===== src/rtl/maverickOne_pkg.sv =====
// maverickOne_pkg: shared register-file sizing and vector typedefs
package maverickOne_pkg;
    localparam int NUM_REGS = 64;
    typedef logic [NUM_REGS-1:0] reg_vec_t;
    typedef logic [$clog2(NUM_REGS)-1:0] reg_idx_t;
endpackage


===== src/rtl/reg_grant_checker_reg_idx_decoder.sv =====
// reg_idx_decoder: destination index to one-hot lock bit; x0 never gets locked
module reg_idx_decoder
    import maverickOne_pkg::*;
#(
    parameter int NR = NUM_REGS
) (
    input  logic [$clog2(NR)-1:0] idx_i,
    output logic [NR-1:0]         onehot_o
);
    localparam logic [NR-1:0] ONE = {{(NR-1){1'b0}}, 1'b1};

    assign onehot_o = (ONE << idx_i) & ~ONE;
endmodule


===== config.mk =====
export PLATFORM = ihp-sg13g2
export DESIGN_NAME = reg_idx_decoder
export DESIGN_NICKNAME = d
export VERILOG_FILES = /design/src/rtl/maverickOne_pkg.sv /design/src/rtl/reg_grant_checker_reg_idx_decoder.sv
export SDC_FILE = /design/constraint.sdc
export NUM_CORES = 1
export LEC_CHECK = 0
export BUFFER_PORTS_ARGS = -buffer_cell sg13g2_buf_1
export CAP_MARGIN = 20
export CORE_AREA = 18 18 81 84
export DETAILED_ROUTE_END_ITERATION = 10
export DIE_AREA = 0 0 99 102
export PLACE_DENSITY_LB_ADDON = 0.3
export SKIP_LAST_GASP = 1
export SLEW_MARGIN = 5
export SYNTH_ARGS = -nofsm -noshare
export SYNTH_HDL_FRONTEND = slang
export SYNTH_SLANG_ARGS = --single-unit

===== constraint.sdc =====
create_clock -name vclk -period 0.8
set_input_delay 0.08 -clock vclk [all_inputs]
set_output_delay 0.08 -clock vclk [all_outputs]
set_load 0.03 [all_outputs]

==> results summary <==
The post-synthesis simple-gate area fraction came out at 74.0%. The count of yosys warnings during synthesis is 0. The critical-path maximum fanout is 5. With fillers left out, the area of the finished cells amounts to between 1500 and 2000 sq um. The number of placed cells counting well taps came out at between 150 and 200. The share of total power consumed by net switching is 59.9%. The final layout contains a sequential cell count of 0. The leakage power figure is 142 nW. The quantity of I/O buffers inserted on ports came out at between 60 and 70. Per report_power, the top consumer among the power groups is combinational logic. The cell count of the worst hold path came out at 5. The initialized floorplan defines 17 standard-cell rows. The post-synthesis share of cell area spent on xor and xnor gates came out at 0%. The minimum clock period after layout is 0.802 ns. After detailed routing, the average wire length per cell comes to 25.2 um. The internal power came out at just over 0.1 mW. Hold repair after CTS inserted 0 buffers.

The final-report hold violation count came to 0. The type of the worst min-delay path is input port to primary output. Setup repair after global routing could not meet its margin everywhere.

The design received a total of 0 well taps at floorplan. The final reports fail on setup timing. At the worst endpoint, the required time is 0.72 ns. The final total negative setup slack came out at -0.00186 ns.

Before CTS, the worst setup slack after placement is -0.0314 ns. The delay of the slowest critical-path stage came out at 0.18 ns. The post-route fraction of the period consumed by the critical path came out at 100%. The slowest stage of the critical path belongs to the cell sg13g2_or2_2. The sum of overflow across all layers after global routing is 0.

The detail route stage leaves a number of antenna-violating nets equal to 0. The via count is 996. Derived from the worst setup path, the maximum achievable clock frequency is 1250 MHz.

The relative slew slack came out at 94.2%. The least setup slack across all paths after layout is -0.00186 ns. The worst setup path is of the input port to primary output kind. The number of slew-limit violations in the final report came out at 0. After filler insertion, the fill cell instance count of the layout stands at 286. The flow ran to the end, but the final reports show violations.

The relative contribution of sequential cells to total power came out at 0%. The area of all sequential standard cells is 0 sq um. The net switching power figure came out at between 0.15 and 0.2 mW. The HPWL reported at the end of detailed placement came out at between 3000 and 4000 um.

The post-layout net count is 190. The post-placement cell area came out at roughly 1600 sq um. The layout overhead on the synthesized area is 89.9%. The worst voltage drop across the vdd grid is 1.41 mV. The total of clock buffers placed in the layout came out at 0.

The average cell area after synthesis is approximately 10 sq um. At the end of routability-driven placement, the weighted congestion stood at 0.498. The floorplan core area came out at 4010 sq um. Across all hold checks on the routed design, the worst slack comes to 0.519 ns. The largest net degree at the start of global routing is 9. The slew at the pin closest to its max-slew limit came out at 0.145 ns. The critical path data arrival time is 0.72 ns. The via count of the first global-routing pass is 956. By area, the combinational part of the netlist is dominated by simple AND/OR/NAND/NOR gates. The top-level port count is 70.

The initial cell density of the core came out at between 20% and 30%. In the routed design, unresolved DRC markers number 0. The critical path goes through buf_1, or2_2, buf_1, nor3_1, buf_2. Per report_power, the Combinational row totals approximately 0.26 mW. The multi-input combinational cells in the finished layout cover a total of 806 sq um.

The aggregate global-route resource usage is between 5 and 6%. The proportion of synthesized area in mux cells is 0%. The filler-free cell count of the finished design came out at 182. Total power for the finished layout comes to roughly 0.25 mW. The most used cell along the critical path is sg13g2_buf_1.

The y dimension of the die came out at 102 um. The synthesized netlist devotes 0% of its cell area to compound gates. Power spread over the standard cell area amounts to 138 nW/um^2. The critical path endpoint category is a primary output. The ratio of routed vias to standard cells came out at around 5.5. STA classifies the critical path startpoint as an input port. The first global-routing pass estimated about 6700 um of wire. The post-synth net total came out at between 90 and 100. The sequential share of the synthesized area came out at 0%. The first-pass detailed-route iteration total is 4.

The die is about 99 um wide. The detailed-route wire length is 4590 um. The gate count of the mapped netlist is just over 90.

The utilization after layout came out at 45.9%. The max-fanout violation count is 0. After the first detailed-routing iteration, the DRC count stood at between 80 and 90. The total of endpoints with negative setup slack in the final report is 1. The final antenna diode count came out at 0. The count of different cell masters after synthesis is 13. The synthesized netlist occupies a cell area of 969 sq um. Per report_power, the combinational group accounts for 100.0% of the total. The power attributed to sequential cells is 0 mW. The layout cell share with drive strength beyond 1 came out at 56.6%. The die footprint came out at 10,100 sq um. The number of antenna violations at the first check in global routing is 0. The number of maximum-capacitance constraint violations is 0.
[path summary, 6_finish.rpt]
path	slack [ns]	end	startpoint
max	-0.002	onehot_o[44]	idx_i[1]
min	0.52	onehot_o[47]	idx_i[3]
[worst max-delay path, delay by kind of cell]
family                 cells  cell delay (ns)
and+or+nand+nor            2             0.29
buffers and inverters      3             0.35
[synth_stat cells (all sizes together)]
| cell type | count | share of area, % |
|---|---|---|
| or2 | 3 | 3.0 |
| nor3 | 59 | 55 |
| nor2 | 4 | 3.0 |
| nand2 | 3 | 2.6 |
| tielo | 1 | 0.75 |
| nand2b | 6 | 9.0 |
| nand4 | 1 | 1.1 |
| buf | 16 | 25 |
[routing by layer]
layer	global-route usage [%]	wire length, um	up-vias
Metal1	-	-	501
Metal2	15.1	2470	474
Metal3	8.55	2010	21
Metal4	0	113	0
Metal5	0	0	-
[what timing repair did]
| action | CTS | global route |
|---|---|---|
| pin swaps | 0 | 2 |
| setup endpoints to repair | 18 | 62 |
| endpoints found under the hold margin | 0 | 0 |
| setup buffers | 0 | 4 |
| resized for setup | 18 | 59 |
[kinds of logic after synthesis]
group / after synthesis
other: 1
buffers and inverters: 16
and+or+nand+nor: 76
[power groups by stage]
stage	sequential (mW)	clock (mW)	combinational, mW
floorplan	0	0	0.154
global placement	0	0	0.220
detailed placement	0	0	0.224
CTS	0	0	0.226
global route	0	0	0.276
[layout make-up]
| class | instances | share of cell area [%] |
|---|---|---|
| repair buffers | 105 | 55.8 |
| multi-input cells | 76 | 43.8 |
| tie cells | 1 | 0.394 |
[cells in the final DEF (no fill, tap or decap)]
| master | n |
|---|---|
| sg13g2_buf_1 | 23 |
| sg13g2_buf_2 | 64 |
| sg13g2_buf_4 | 16 |
| sg13g2_buf_8 | 2 |
| sg13g2_nand2_1 | 2 |
| sg13g2_nand2_2 | 1 |
| sg13g2_nand2b_2 | 6 |
| sg13g2_nand4_1 | 1 |
| sg13g2_nor2_1 | 4 |
| sg13g2_nor3_1 | 47 |
| sg13g2_nor3_2 | 12 |
| sg13g2_or2_1 | 1 |
| sg13g2_or2_2 | 2 |
| sg13g2_tielo | 1 |
No activity file was read; power rests on OpenSTA's default activity.
